### src/rtl/reorder_out_gearbox.sv
// Output gearbox: reads one stored codeword, one symbol per cycle, from the selected bank/copy
// and packs the symbols MSB-first into OUT_W-bit words on a valid/ready stream.
module reorder_out_gearbox #(
    parameter int W      = 10,
    parameter int N      = 544,
    parameter int K      = 522,
    parameter int OUT_W  = 64,
    parameter int SEND_N = 0
) (
    input  logic                  clk_i,
    input  logic                  rst_ni,
    input  logic                  start_i,
    input  logic                  start_sel_i,
    input  logic                  use_raw_i,
    output logic                  busy_o,
    output logic                  done_o,
    output logic [1:0]            raw_rd_en_o,
    output logic [1:0][9:0]       raw_rd_addr_o,
    input  logic [1:0][W-1:0]     raw_rd_dout_i,
    output logic [1:0]            rec_rd_en_o,
    output logic [1:0][9:0]       rec_rd_addr_o,
    input  logic [1:0][W-1:0]     rec_rd_dout_i,
    output logic                  out_valid_o,
    input  logic                  out_ready_i,
    output logic [OUT_W-1:0]      out_data_o,
    output logic                  out_last_o,
    output logic [6:0]            out_nbits_o
);

    localparam int L   = (SEND_N != 0) ? N : K;
    localparam int ACC = OUT_W + W;
    localparam int AW  = 10;
    localparam int FW  = $clog2(ACC + OUT_W + W + 1);

    localparam logic [FW-1:0] C_W    = FW'(W);
    localparam logic [FW-1:0] C_OUTW = FW'(OUT_W);
    localparam logic [FW-1:0] C_ACC  = FW'(ACC);
    localparam logic [AW-1:0] C_LAST = AW'(L - 1);

    typedef enum logic [1:0] {S_IDLE, S_READ, S_FLUSH, S_DONE} state_t;

    state_t            r_state, w_state_nxt;
    logic              r_sel, r_raw, r_pend;
    logic [AW-1:0]     r_addr;
    logic [ACC-1:0]    r_acc;
    logic [FW-1:0]     r_fill;
    logic              r_out_valid, r_out_last;
    logic [OUT_W-1:0]  r_out_data;
    logic [6:0]        r_out_nbits;

    logic [W-1:0]      w_sym;
    logic [ACC-1:0]    w_acc;
    logic [FW-1:0]     w_fill;
    logic              w_slot_free, w_drain_full, w_drain_tail, w_issue, w_all_landed;

    // Fill and contents already include the symbol landing this cycle, so a full word can
    // drain in the same cycle its final bits arrive and the read pipe never bubbles.
    always_comb begin
        w_sym        = r_raw ? raw_rd_dout_i[r_sel] : rec_rd_dout_i[r_sel];
        w_acc        = r_acc;
        w_fill       = r_fill;
        if (r_pend) begin
            w_acc  = r_acc | ({w_sym, {(ACC-W){1'b0}}} >> r_fill);
            w_fill = r_fill + C_W;
        end
        w_all_landed = (r_state == S_FLUSH);
        w_slot_free  = !r_out_valid || out_ready_i;
        w_drain_full = w_slot_free && (w_fill >= C_OUTW);
        w_drain_tail = w_slot_free && w_all_landed && (w_fill != '0) && (w_fill < C_OUTW);
        w_issue      = (r_state == S_READ) &&
                       ((w_fill + C_W) <= (C_ACC + (w_drain_full ? C_OUTW : '0)));
    end

    always_comb begin
        w_state_nxt = r_state;
        busy_o      = 1'b0;
        done_o      = 1'b0;
        unique case (r_state)
            S_IDLE:  if (start_i) w_state_nxt = S_READ;
            S_READ: begin
                busy_o = 1'b1;
                if (w_issue && (r_addr == C_LAST)) w_state_nxt = S_FLUSH;
            end
            S_FLUSH: begin
                busy_o = 1'b1;
                if (r_out_valid && r_out_last && out_ready_i) w_state_nxt = S_DONE;
            end
            S_DONE: begin
                done_o      = 1'b1;
                w_state_nxt = S_IDLE;
            end
            default: w_state_nxt = S_IDLE;
        endcase
    end

    always_comb begin
        raw_rd_en_o   = '0;
        rec_rd_en_o   = '0;
        raw_rd_addr_o = '0;
        rec_rd_addr_o = '0;
        if (r_raw) begin
            raw_rd_en_o[r_sel]   = w_issue;
            raw_rd_addr_o[r_sel] = r_addr;
        end else begin
            rec_rd_en_o[r_sel]   = w_issue;
            rec_rd_addr_o[r_sel] = r_addr;
        end
    end

    always_ff @(posedge clk_i) begin
        if (!rst_ni) begin
            r_state     <= S_IDLE;
            r_sel       <= 1'b0;
            r_raw       <= 1'b0;
            r_pend      <= 1'b0;
            r_addr      <= '0;
            r_acc       <= '0;
            r_fill      <= '0;
            r_out_valid <= 1'b0;
            r_out_last  <= 1'b0;
            r_out_data  <= '0;
            r_out_nbits <= '0;
        end else begin
            r_state <= w_state_nxt;
            r_pend  <= w_issue;
            if ((r_state == S_IDLE) && start_i) begin
                r_sel  <= start_sel_i;
                r_raw  <= use_raw_i;
                r_addr <= '0;
            end else if (w_issue) begin
                r_addr <= r_addr + 1'b1;
            end

            if (w_drain_full) begin
                r_acc  <= w_acc << OUT_W;
                r_fill <= w_fill - C_OUTW;
            end else if (w_drain_tail) begin
                r_acc  <= '0;
                r_fill <= '0;
            end else begin
                r_acc  <= w_acc;
                r_fill <= w_fill;
            end

            // A full word exactly exhausting the frame carries last itself.
            if (w_drain_full || w_drain_tail) begin
                r_out_valid <= 1'b1;
                r_out_data  <= w_acc[ACC-1 -: OUT_W];
                r_out_last  <= w_drain_tail || (w_all_landed && (w_fill == C_OUTW));
                r_out_nbits <= w_drain_full ? 7'(OUT_W) : w_fill[6:0];
            end else if (out_ready_i) begin
                r_out_valid <= 1'b0;
            end
        end
    end

    assign out_valid_o = r_out_valid;
    assign out_data_o  = r_out_data;
    assign out_last_o  = r_out_last;
    assign out_nbits_o = r_out_nbits;

endmodule

### config.mk
export PLATFORM = ihp-sg13g2
export DESIGN_NAME = reorder_out_gearbox
export DESIGN_NICKNAME = d
export VERILOG_FILES = /design/src/rtl/reorder_out_gearbox.sv
export SDC_FILE = /design/constraint.sdc
export NUM_CORES = 1
export LEC_CHECK = 0
export BUFFER_PORTS_ARGS = -buffer_cell sg13g2_buf_2
export CAP_MARGIN = 15
export CELL_PAD_IN_SITES_DETAIL_PLACEMENT = 0
export CELL_PAD_IN_SITES_GLOBAL_PLACEMENT = 1
export CORE_ASPECT_RATIO = 2
export CORE_MARGIN = 20
export CORE_UTILIZATION = 40
export DETAILED_ROUTE_END_ITERATION = 16
export GPL_ROUTABILITY_DRIVEN = 1
export GPL_TIMING_DRIVEN = 0
export PLACE_DENSITY = 0.74
export SYNTH_ARGS = -nofsm -noshare
export SYNTH_HDL_FRONTEND = slang
export SYNTH_SLANG_ARGS = --single-unit
### constraint.sdc
create_clock -name clk_i -period 1.8 [get_ports clk_i]
set_clock_uncertainty 0.1 [all_clocks]
set_input_delay 0.27 -clock clk_i [delete_from_list [all_inputs] [get_ports clk_i]]
set_output_delay 0.27 -clock clk_i [all_outputs]
set_load 0.05 [all_outputs]
* Word level (Yosys, flattened, before mapping) *
Index checks and enable logic that the tools add are counted.

operators by class
  $add $sub $neg = 5
  multipliers = 0
  divide/modulo/power cells = 0
  magnitude comparators = 5
  eq/ne operators = 8
  shift-type cells = 1
  multiplexer cells = 29
  bitwise operators = 4
  reduce and logical (&&, ||, !) cells = 22

operator list
  kind                   number
  $mux 74                3
  $or 74x74->74          1
  $shr 74x8->74          1
  $mux 10                6
  $mux 20                2
  $mux 8                 3
  $and 20x20->20         1
  $add 8x4->8 const B    2
  $mux 7                 2
  $logic_and 1x1->1      11
  $add 10x1->10 const B  1
  $demux 10 s1           1
  $eq 10x10->1 const B   1
  $mux 2                 5
  $add 7x7->8 const A    1
  $eq 8x7->1 const B     1
  $ge 8x7->1 const B     1
  $le 8x8->1             1
  $lt 8x7->1 const B     1
  $pmux 2 s4             1
  $reduce_bool 8->1      1
  $sub 8x7->8 const B    1
  $mux 1                 5
  $eq 2x2->1 const B     2
  15 further kinds       19

storage, ports and cells
  flip-flop bits (word level) = 170
  bits in latches = 0
  memory bits (writable) = 0
  bits in read-only memories = 0
  input port bits = 46
  output and inout port bits = 119
  memories = 0

* Longest topological paths before layout *
Gate-level depths: netlist of run 1.

  word-level depth = 11
  gate-level depth with buffers = 11

* Worst setup path before layout of run 1 *
OpenSTA, ideal clock, no wires.

  path type = reg2out
  start point = register r_out_valid, in the netlist out_valid_o
  end point = output port raw_rd_en_o[0]
  arrival = 1.251 ns
  data required time = 1.430 ns
  slack = 0.179 ns
  stages on the path, launching flop included = 6
  path through = dfrbpq_1 nor2b_1 a221oi_1 nor4_2 a21oi_2 and2_1

on the way
  longest elaborated chain between the ends = 9

RTL lines
  item                    RTL line  RTL
  from (decl)             47        logic r_out_valid, r_out_last;
  from (signal assigned)  119       r_out_valid <= 1'b0;
  from (signal assigned)  147       r_out_valid <= 1'b1;
  from (signal assigned)  152       r_out_valid <= 1'b0;
  $logic_not 1->1         67        w_slot_free = !r_out_valid || out_ready_i;
  $logic_or 1x1->1        67
  $logic_and 1x1->1       68        w_drain_full = w_slot_free && (w_fill >= C_OUTW);
  $mux 7                  71        ((w_fill + C_W) <= (C_ACC + (w_drain_full ? C_OUTW : '0)));
  $add 7x7->8             71
  $le 8x8->1              71
  $logic_and 1x1->1       70        w_issue = (r_state == S_READ) &&
  $and 2x2->2 (no line)   --
  $mux 2                  101       if (r_raw) begin
  to (decl)               17        output logic [1:0] raw_rd_en_o,

Every way passes these cells.

* Worst setup path after layout of run 1 *
  start point = register r_fill[3]
  end point = output port raw_rd_en_o[1]

on the way
  longest elaborated chain between the ends = 10
  elaborated cells between the ends (all ways) = 11

RTL lines
  item                       RTL line  RTL
  from (decl)                46        logic [FW-1:0] r_fill;
  from (signal assigned)     136       r_fill <= w_fill - C_OUTW;
  from (signal assigned)     142       r_fill <= w_fill;
  $add 8x4->8                64        w_fill = r_fill + C_W;
  $mux 8 (*)                 62        if (r_pend) begin
  $ge 8x7->1                 68
  $logic_and 1x1->1          68
  $mux 7                     71
  $add 7x7->8                71
  $le 8x8->1 (*)             71
  $logic_and 1x1->1 (*)      70
  $and 2x2->2 (no line) (*)  --
  $mux 2 (*)                 101

Every way passes the cells marked *; elsewhere a longest branch is shown, timed or not.

==> results.yml, run 1 <==
outcome:
  status: "finished, violations left"
  violations: "max-fanout violations"
final_layout:
  antenna_cells: 0
  final_cell_area_mm2: 0.02377
  finish.utilization: 0.5960
  syn2layout_area_growth_pct: 45.40
  final_nets: 1499
  drive_above_1_share: 0.2795
  n_fill_cell: 2122
synthesis:
  synth.cell_area_mm2: 0.01635
  synth_top_flop_cell: "dfrbpq_1"
  synthSimpleGateAreaFrac: 0.1879
  synthXorXnorAreaFrac: 0.007992
  ys_ff_latch: 169
  syn_avg_cell_area_um2: 17.33
  synth_top_area_cell: "dfrbpq_1"
  yosys_warnings: 1
  synth_top_area_frac: 0.5065
  yosysMostFrequentCell: "dfrbpq_1"
  ys_top_cells_by_area: "dfrbpq_1, a21oi_1, nor2_1"
  ys_seq_area_frac: 0.5065
  synth_comb_area_leader: "simple AND/OR/NAND/NOR gates"
  synth.distinct_cells: 37
  synthCells: 943
  synth_compound_area_frac: 0.1597
  synthMuxAreaShare: 0.05506
  synth_common_cells: "dfrbpq_1, a21oi_1, nor2_1, and2_1, o21ai_1"
drt:
  dr.pass1.iters: 5
  final_antenna_net_count: 0
  top_layer_used: "Metal5"
  drt_iter0_markers: 725
  vias_per_cell: 5.944
  drc: 0
  metal3WireLength_mm: 16.97
  drt-metal2-wl_mm: 25.52
  vias: 8678
  drt-wirelength-per-cell_um: 31.73
  routed_wl_mm: 46.33
  routed-wl-metal4_mm: 3.825
grt:
  grt_pass1_wl_mm: 66.86
  grt_usage: 0.1041
  grt_max_degree: 17
  antenna_found_initial: 0
  grt_pass1_vias: 8526
  grt_overflow: 0
worst_setup_path:
  end_kind: "primary output"
  r2r_end: "out_data_o[57]"
  rr_worst_depth: 13
  setup.worst_path.class: "register to primary output"
  crit_chain: "buf_8 > or3_1 > nor4_2 > nor4_2 > a21oi_2 > buf_8 > and2_1 > buf_8"
  path_common_cell: "buf_8"
  cp.arrival_ns: 1.43
  start_kind: "register"
  critical_path_required_ns: 1.43
  r2r_slack_ns: 0.02
  r2r_start: "r_fill[5]"
  max_stage_delay_ns: 0.21
  slowest_stage: "or3_1"
  path_max_fanout: 8
pwr:
  vdd_drop_max_mv: 7.335
  p_per_area_mw_per_mm2: 478.8
  power_mw: 11.38
  leakage_nw: 1204
hold_path:
  hold_depth: 3
  min_path_type: "primary input to register"
  min_from: "start_sel_i"
  hold_end: "r_sel"
die:
  nWellTaps: 0
  die_h_um: 325.9
  rows: 74
  core_mm2: 0.03988
  floorplan.initialDensity: 0.4099
  die-area_mm2: 0.05962
  die_w_um: 182.9
  io_pins: 165
timing:
  tightest_slew_ns: 0.5770
  hold_violations: 0
  rsz0062_at_grt: "yes"
  finalMaxSlewViolations: 0
  period_share: 0.9999
  timing.fmax_mhz: 555.6
  setup_viol: 0
  max_slew_margin: 0.7699
  fanout_violations: 1
  min_period_ns: 1.800
placement:
  place_area_mm2: 0.01948
  hpwlAfterDp_mm: 36.64
  gp_congestion: 0.6046
  portBuffers: 163
cts:
  insertion_delay_ns: 0.30
  h-tree-depth: 5
  cts_tree: "built"
  cts_buffers: 49
  root_buffer: "buf_16"
  clk_pin_slew_ns: 0.02
  clockBufferDepth: 3
  cts_sinks: 169
flow_run:
  maxCapViolCount: 0
-- layout make-up --
class,instances,area (µm²),share of cell area
buffer,89,1259,0.05298
clock buffer,49,2223,0.09352
clock inverter,9,48.99,0.002061
inverter,22,123.4,0.005191
multi-input combinational,653,6976,0.2935
sequential,169,8294,0.3490
tie,169,1227,0.05161
timing repair buffer,300,3616,0.1521
-- cell usage in the layout (no fill, tap or decap), types with 7 or more instances in the layout --
| cell type | Yosys | final |
|---|---|---|
| inv_1 | 20 | 29 |
| a21oi_2 | 3 | 22 |
| o21ai_1 | 80 | 80 |
| nor2b_1 | 22 | 18 |
| dfrbpq_1 | 169 | 161 |
| and3_1 | 12 | 12 |
| nor2_1 | 112 | 105 |
| buf_2 | 22 | 178 |
| buf_4 | 14 | 27 |
| nor2_2 | 0 | 7 |
| a221oi_1 | 26 | 26 |
| buf_1 | 42 | 103 |
| xnor2_1 | 8 | 8 |
| mux2_1 | 16 | 11 |
| nand2_1 | 32 | 30 |
| dfrbpq_2 | 0 | 8 |
| nand3_1 | 18 | 18 |
| buf_16 | 2 | 59 |
| and2_1 | 82 | 76 |
| nand2b_1 | 15 | 15 |
| nor4_1 | 12 | 7 |
| nor3_1 | 19 | 14 |
| a21oi_1 | 129 | 110 |
| a21o_1 | 18 | 18 |
| buf_8 | 18 | 70 |
| mux4_1 | 16 | 16 |
| nor3_2 | 3 | 8 |
| tiehi | 1 | 169 |
| nor4_2 | 2 | 7 |
-- worst max-delay path: cells and delay by family, from the launching register on --
kind	cells	cell delay, ns
and+or+nand+nor	4	0.56
AOI/OAI and AO/OA	1	0.10
DFF	1	0.19
buffers and inverters	3	0.28
-- stage by stage --
stage          instances  setup slack (ns)  setup TNS [ns]  hold slack, ns
2_1_floorplan       1111            0.1788               0          0.1621
3_5_place_dp        1334           -0.8372          -92.14          0.1685
3_3_place_gp        1274           -0.3283          -9.757          0.1633
4_1_cts             1437          -0.03562         -0.1318        0.004343
6_report            1460         0.0001438               0         0.05391
5_1_grt             1460           -0.1271          -7.513        0.005709
-- sequential cells by signal (all words and copies together), names as in the netlist --
register / count
out_data_o: 64
out_last_o: 1
out_nbits_o: 7
out_valid_o: 1
r_acc: 74
r_addr: 10
r_fill: 7
r_pend: 1
r_raw: 1
r_sel: 1
r_state: 2
-- cells by family after synthesis --
group / after synthesis
compound gates: 262
xor+xnor: 9
buf+inv: 120
flops: 169
mux: 32
other cells: 1
simple gates: 350
-- metal layers --
metal   GRT usage  vias up
Metal2     0.2893     4036
Metal4    0.01429        4
Metal3     0.1323      352
Metal5          0        -
Metal1          -     4286
-- timing repair --
item | 4_1_cts | 5_1_grt
hold buffers | 0 | 1
setup endpoints to repair | 202 | 171
setup buffers | 50 | 30
pin swaps | 20 | 27
gates resized for setup | 196 | 67
endpoints found under the hold margin | 0 | 1
-- where the power goes --
group	internal [mW]	switching [mW]
logic	0.351	0.437
registers	5.13	0.00884
clock network	3.95	1.49
total	9.44	1.94
-- worst max path at each step --
stage,to,cells past startpoint,start
2_1_floorplan,raw_rd_en_o[0],5,out_valid_o
3_3_place_gp,out_data_o[3],8,raw_rd_dout_i[11]
3_5_place_dp,out_data_o[33],12,r_sel
4_1_cts,raw_rd_en_o[1],10,r_fill[4]
5_1_grt,raw_rd_en_o[1],8,r_fill[1]
6_report,raw_rd_en_o[1],8,r_fill[3]
Power figures use the tool's default switching activity.
==> inputs of run 2 (changes only) <==
Settings changed: ABC_AREA set to 1, PLACE_DENSITY 0.74 to 0.76.
==> results.yml, run 2 <==
drt:
  drc: 0
  drt_iter0_markers: 720
  drt-wirelength-per-cell_um: 31.05
  dr.pass1.iters: 5
  vias: 9378
  routed_wl_mm: 50.11
  vias_per_cell: 5.810
  final_antenna_net_count: 0
synthesis:
  yosys_warnings: 1
  ys_top_cells_by_area: "dfrbpq_1, a21oi_1, nand2_1"
  synth_top_flop_cell: "dfrbpq_1"
  synth_top_area_frac: 0.5192
  syn_avg_cell_area_um2: 15.29
  synth.cell_area_mm2: 0.01594
  synthCells: 1043
  synth_top_area_cell: "dfrbpq_1"
  synth.distinct_cells: 31
  ys_ff_latch: 169
  synth_common_cells: "dfrbpq_1, a21oi_1, nand2_1, o21ai_1, nor2_1"
  yosysMostFrequentCell: "dfrbpq_1"
  ys_seq_area_frac: 0.5192
grt:
  grt_max_degree: 17
  grt_pass1_vias: 9096
  antenna_found_initial: 0
  grt_overflow: 0
  grt_pass1_wl_mm: 70.17
  grt_usage: 0.1117
outcome:
  violations: "max-fanout violations, negative setup slack"
  status: "finished, violations left"
timing:
  min_period_ns: 2.366
  max_slew_margin: 0.8468
  fanout_violations: 1
  tightest_slew_ns: 0.3842
  setup_viol: 162
  tns_ns: -50.56
  hold_violations: 0
  finalMaxSlewViolations: 0
  period_share: 1.314
  timing.fmax_mhz: 422.6
  layout_setup_ws_ns: -0.5660
  rsz0062_at_grt: "yes"
die:
  die-area_mm2: 0.05840
  io_pins: 165
  die_h_um: 322.4
  nWellTaps: 0
  rows: 73
  floorplan.initialDensity: 0.4109
  die_w_um: 181.2
  core_mm2: 0.03881
cts:
  cts_sinks: 169
  root_buffer: "buf_8"
  cts_tree: "built"
  cts_buffers: 49
  clk_pin_slew_ns: 0.03
  h-tree-depth: 5
  insertion_delay_ns: 0.38
  clockBufferDepth: 3
hold_path:
  min_path_type: "primary input to register"
placement:
  gp_congestion: 0.6448
  hpwlAfterDp_mm: 37.95
  portBuffers: 163
  pre_cts_slack_ns: -1.714
worst_setup_path:
  path_max_fanout: 8
  critical_path_required_ns: 1.43
  end_kind: "primary output"
  start_kind: "register"
  setup.worst_path.class: "register to primary output"
  cp.arrival_ns: 2.00
final_layout:
  final_common_cell: "tiehi"
  syn2layout_area_growth_pct: 57.25
  layout_common_cells: "tiehi, dfrbpq_1, buf_2"
  largest-register: "r_acc"
  largest_reg_flops: 74
  final_nets: 1653
  drive_above_1_share: 0.3451
  finish.utilization: 0.6461
  n_fill_cell: 1974
  antenna_cells: 0
flow_run:
  maxCapViolCount: 0
pwr:
  power_mw: 9.960
  leakage_nw: 1084
  vdd_drop_max_mv: 8.779
  p_per_area_mw_per_mm2: 397.2
==> run 2: cell count changes after synthesis, sizes merged, moves of 20 or more <==
| cell | delta |
|---|---|
| and2 | -64 |
| nand2 | +108 |
| nor3 | +42 |
| a221oi | -22 |
| a21oi | +32 |
| buf | -24 |
| nand3 | +36 |
| nor2 | +20 |
| inv | +51 |
==> run 2: timing repair <==
action	4_1_cts	5_1_grt
hold buffers	1	1
setup buffers	116	59
endpoints found under the hold margin	1	1
pin swaps	38	62
resized for setup	198	285
endpoints found under the setup margin	199	207
==> run 2: stage by stage <==
| stage | hold slack, ns | instances | area (µm²) |
|---|---|---|---|
| finish | 0.04900 | 1614 | 25070 |
| global route | 0.02633 | 1614 | 25070 |
| CTS | 0.009326 | 1614 | 22850 |
| detailed placement | 0.1766 | 1448 | 19180 |
| global placement | 0.1754 | 1374 | 18640 |
| floorplan | 0.1717 | 1211 | 17160 |
==> run 2: power by group <==
| group | internal (mW) | switching (mW) | total (mW) |
|---|---|---|---|
| Sequential | 5.13 | 0.0114 | 5.14 |
| Combinational | 0.356 | 0.529 | 0.885 |
| Clock | 2.65 | 1.28 | 3.93 |
| Total | 8.14 | 1.82 | 9.96 |
==> run 2: routing by layer <==
metal / wire [µm] / vias up / part of all wire / global-route usage
Metal5: 51 / - / 0.0010 / 0
Metal3: 17580 / 385 / 0.35 / 0.1364
Metal1: - / 4584 / - / -
Metal2: 28100 / 4397 / 0.56 / 0.3100
Metal4: 4381 / 12 / 0.087 / 0.02539
==> run 2: final cells by class <==
class	instances	area (µm²)	area share
buffer	68	1266	0.05051
clock buffer	49	1504	0.05999
clock inverter	9	48.99	0.001954
inverter	73	460.9	0.01838
multi-input combinational	726	7151	0.2852
sequential	169	8288	0.3306
tie	169	1227	0.04892
timing repair buffer	351	5127	0.2045
==> run 2: worst paths after layout <==
| kind | start | to | slack, ns | depth (start not counted) |
|---|---|---|---|---|
| worst max-delay path | r_fill[4] | raw_rd_en_o[0] | -0.57 | 15 |
| worst min register to register | out_nbits_o[0] | out_nbits_o[0] | 0.18 | 1 |
| worst min-delay path | start_i | r_state[0] | 0.05 | 5 |
| worst max register to register | r_fill[3] | r_acc[34] | -0.43 | 21 |
==> run 2: critical path: stages (launching register included) <==
cell and delay (ns):
dfrbpq_1 0.21, buf_4 0.12, buf_8 0.09, inv_4 0.06, xnor2_1 0.12, inv_1 0.07, nand4_1 0.14, buf_2 0.12
buf_1 0.07, nand2b_1 0.08, nand3_1 0.06, nand2_2 0.07, buf_8 0.09, buf_16 0.07, nor3_2 0.13, buf_8 0.12
==> run 2: kinds of logic after synthesis <==
| kind of cell | synth area share |
|---|---|
| simple gates | 0.2386 |
| compound gates | 0.1580 |
| flops | 0.5192 |
| buf+inv | 0.07818 |
| xor+xnor | 0.005462 |
| other cells | 0.0004552 |
==> inputs of run 3 (changes only) <==
Settings changed: ABC_AREA 1 to not set, CTS_BUF_LIST set to sg13g2_buf_4 sg13g2_buf_8, PLACE_DENSITY 0.76 to 0.74.
==> results.yml, run 3 (same netlist as run 1, synthesis figures left out) <==
outcome:
  status: "finished, violations left"
  violations: "max-fanout violations, negative setup slack"
timing:
  hold_violations: 0
  fanout_violations: 1
  timing.fmax_mhz: 548.2
  rsz0062_at_grt: "yes"
  tightest_slew_ns: 0.5651
  setup_viol: 4
  tns_ns: -0.08949
  min_period_ns: 1.824
  max_slew_margin: 0.7746
  layout_setup_ws_ns: -0.02405
  finalMaxSlewViolations: 0
  period_share: 1.013
  worst_hold_slack_ns: 0.04083
worst_setup_path:
  critical_path_required_ns: 1.43
  end_kind: "primary output"
  path_max_fanout: 6
  cp.arrival_ns: 1.45
  start_kind: "register"
  setup.worst_path.class: "register to primary output"
final_layout:
  multiInputGateArea_mm2: 0.006985
  final_nets: 1501
  final_common_cell: "buf_2"
  final_cell_area_mm2: 0.02275
  largest-register: "r_acc"
  layout_common_cells: "buf_2, tiehi, dfrbpq_1"
  n_fill_cell: 2241
  drive_above_1_share: 0.2839
  register_area_mm2: 0.008294
  largest_reg_flops: 74
  finish.utilization: 0.5705
  syn2layout_area_growth_pct: 39.18
  antenna_cells: 0
  final_cells: 1462
drt:
  routed-wl-metal4_mm: 4.130
  metal3WireLength_mm: 16.85
  dr.pass1.iters: 4
  vias_per_cell: 5.835
  drt-metal2-wl_mm: 25.10
  routed_wl_mm: 46.12
  drc: 0
  drt-wirelength-per-cell_um: 31.54
  drt_iter0_markers: 675
  vias: 8531
  final_antenna_net_count: 0
pwr:
  leakage_nw: 1225
  vdd_drop_max_mv: 12.58
  power_mw: 9.085
  p_per_area_mw_per_mm2: 399.3
grt:
  grt_overflow: 0
  grt_pass1_vias: 8536
  grt_max_degree: 17
  grt_usage: 0.1034
  grt_pass1_wl_mm: 66.54
  antenna_found_initial: 0
die:
  floorplan.initialDensity: 0.4099
  die-area_mm2: 0.05962
  core_mm2: 0.03988
  rows: 74
  die_h_um: 325.9
  nWellTaps: 0
  io_pins: 165
  die_w_um: 182.9
cts:
  cts_buffers: 49
  root_buffer: "buf_8"
  postCtsHoldBufs: 0
  clk_pin_slew_ns: 0.03
  h-tree-depth: 5
  insertion_delay_ns: 0.32
  cts_tree: "built"
  clockBufferDepth: 3
  cts_sinks: 169
flow_run:
  maxCapViolCount: 0
placement:
  hpwlAfterDp_mm: 36.64
  gp_congestion: 0.6046
  pre_cts_slack_ns: -0.8372
  portBuffers: 163
  place_area_mm2: 0.01948
  dpl.cell_count: 1334
hold_path:
  min_path_type: "primary input to register"
==> run 3: cell count changes in the layout (fill, tap and decap cells not counted), moves of 21 or more <==
| cell | delta |
|---|---|
| a21oi_2 | -45 |
| and2_1 | +59 |
| inv_1 | -41 |
| nand2_1 | -81 |
| nand2_2 | -27 |
| buf_1 | -21 |
| nor3_2 | -29 |
| nor2_2 | -52 |
| nor2_1 | +32 |
| a221oi_1 | +22 |
| buf_8 | +26 |
| buf_16 | -55 |
| nand3_1 | -36 |
==> run 3: report_power, final <==
part           total [mW]  internal [mW]  switching, mW
clock                3.16           2.01           1.16
combinational       0.788          0.352          0.436
sequential           5.13           5.13        0.00921
total                9.08           7.48           1.60
==> run 3: worst max-delay path: stages (launching register included) <==
cell	delay, ns
dfrbpq_2	0.21
buf_8	0.08
buf_2	0.08
and2_1	0.09
a221oi_1	0.08
nor4_2	0.20
a21oi_2	0.12
buf_8	0.10
and2_2	0.09
buf_8	0.09
==> run 3: repair_timing <==
action	4_1_cts	5_1_grt
setup endpoints to repair	202	147
gates resized for setup	189	77
hold endpoints to repair	0	0
pin swaps	22	25
setup buffers	51	33
==> run 3: final timing paths <==
path	start	endpoint	slack [ns]	cells past startpoint
max	r_fill[3]	rec_rd_en_o[0]	-0.02	9
min	start_sel_i	r_sel	0.04	3
max reg2reg	r_fill[3]	r_acc[71]	0.05	10
min reg2reg	out_nbits_o[0]	out_nbits_o[0]	0.17	1
==> run 3: final cells by class <==
| cell class | instances | area share |
|---|---|---|
| tie | 169 | 0.05391 |
| timing repair buffer | 305 | 0.1618 |
| buffer | 86 | 0.05423 |
| clock buffer | 49 | 0.05080 |
| sequential | 169 | 0.3645 |
| inverter | 22 | 0.005503 |
| clock inverter | 9 | 0.002153 |
| multi-input combinational | 653 | 0.3070 |
==> run 3: per-layer routing <==
layer | GRT usage | part of all wire
Metal4 | 0.01965 | 0.090
Metal2 | 0.2801 | 0.54
Metal5 | 0 | 0.00067
Metal3 | 0.1327 | 0.37
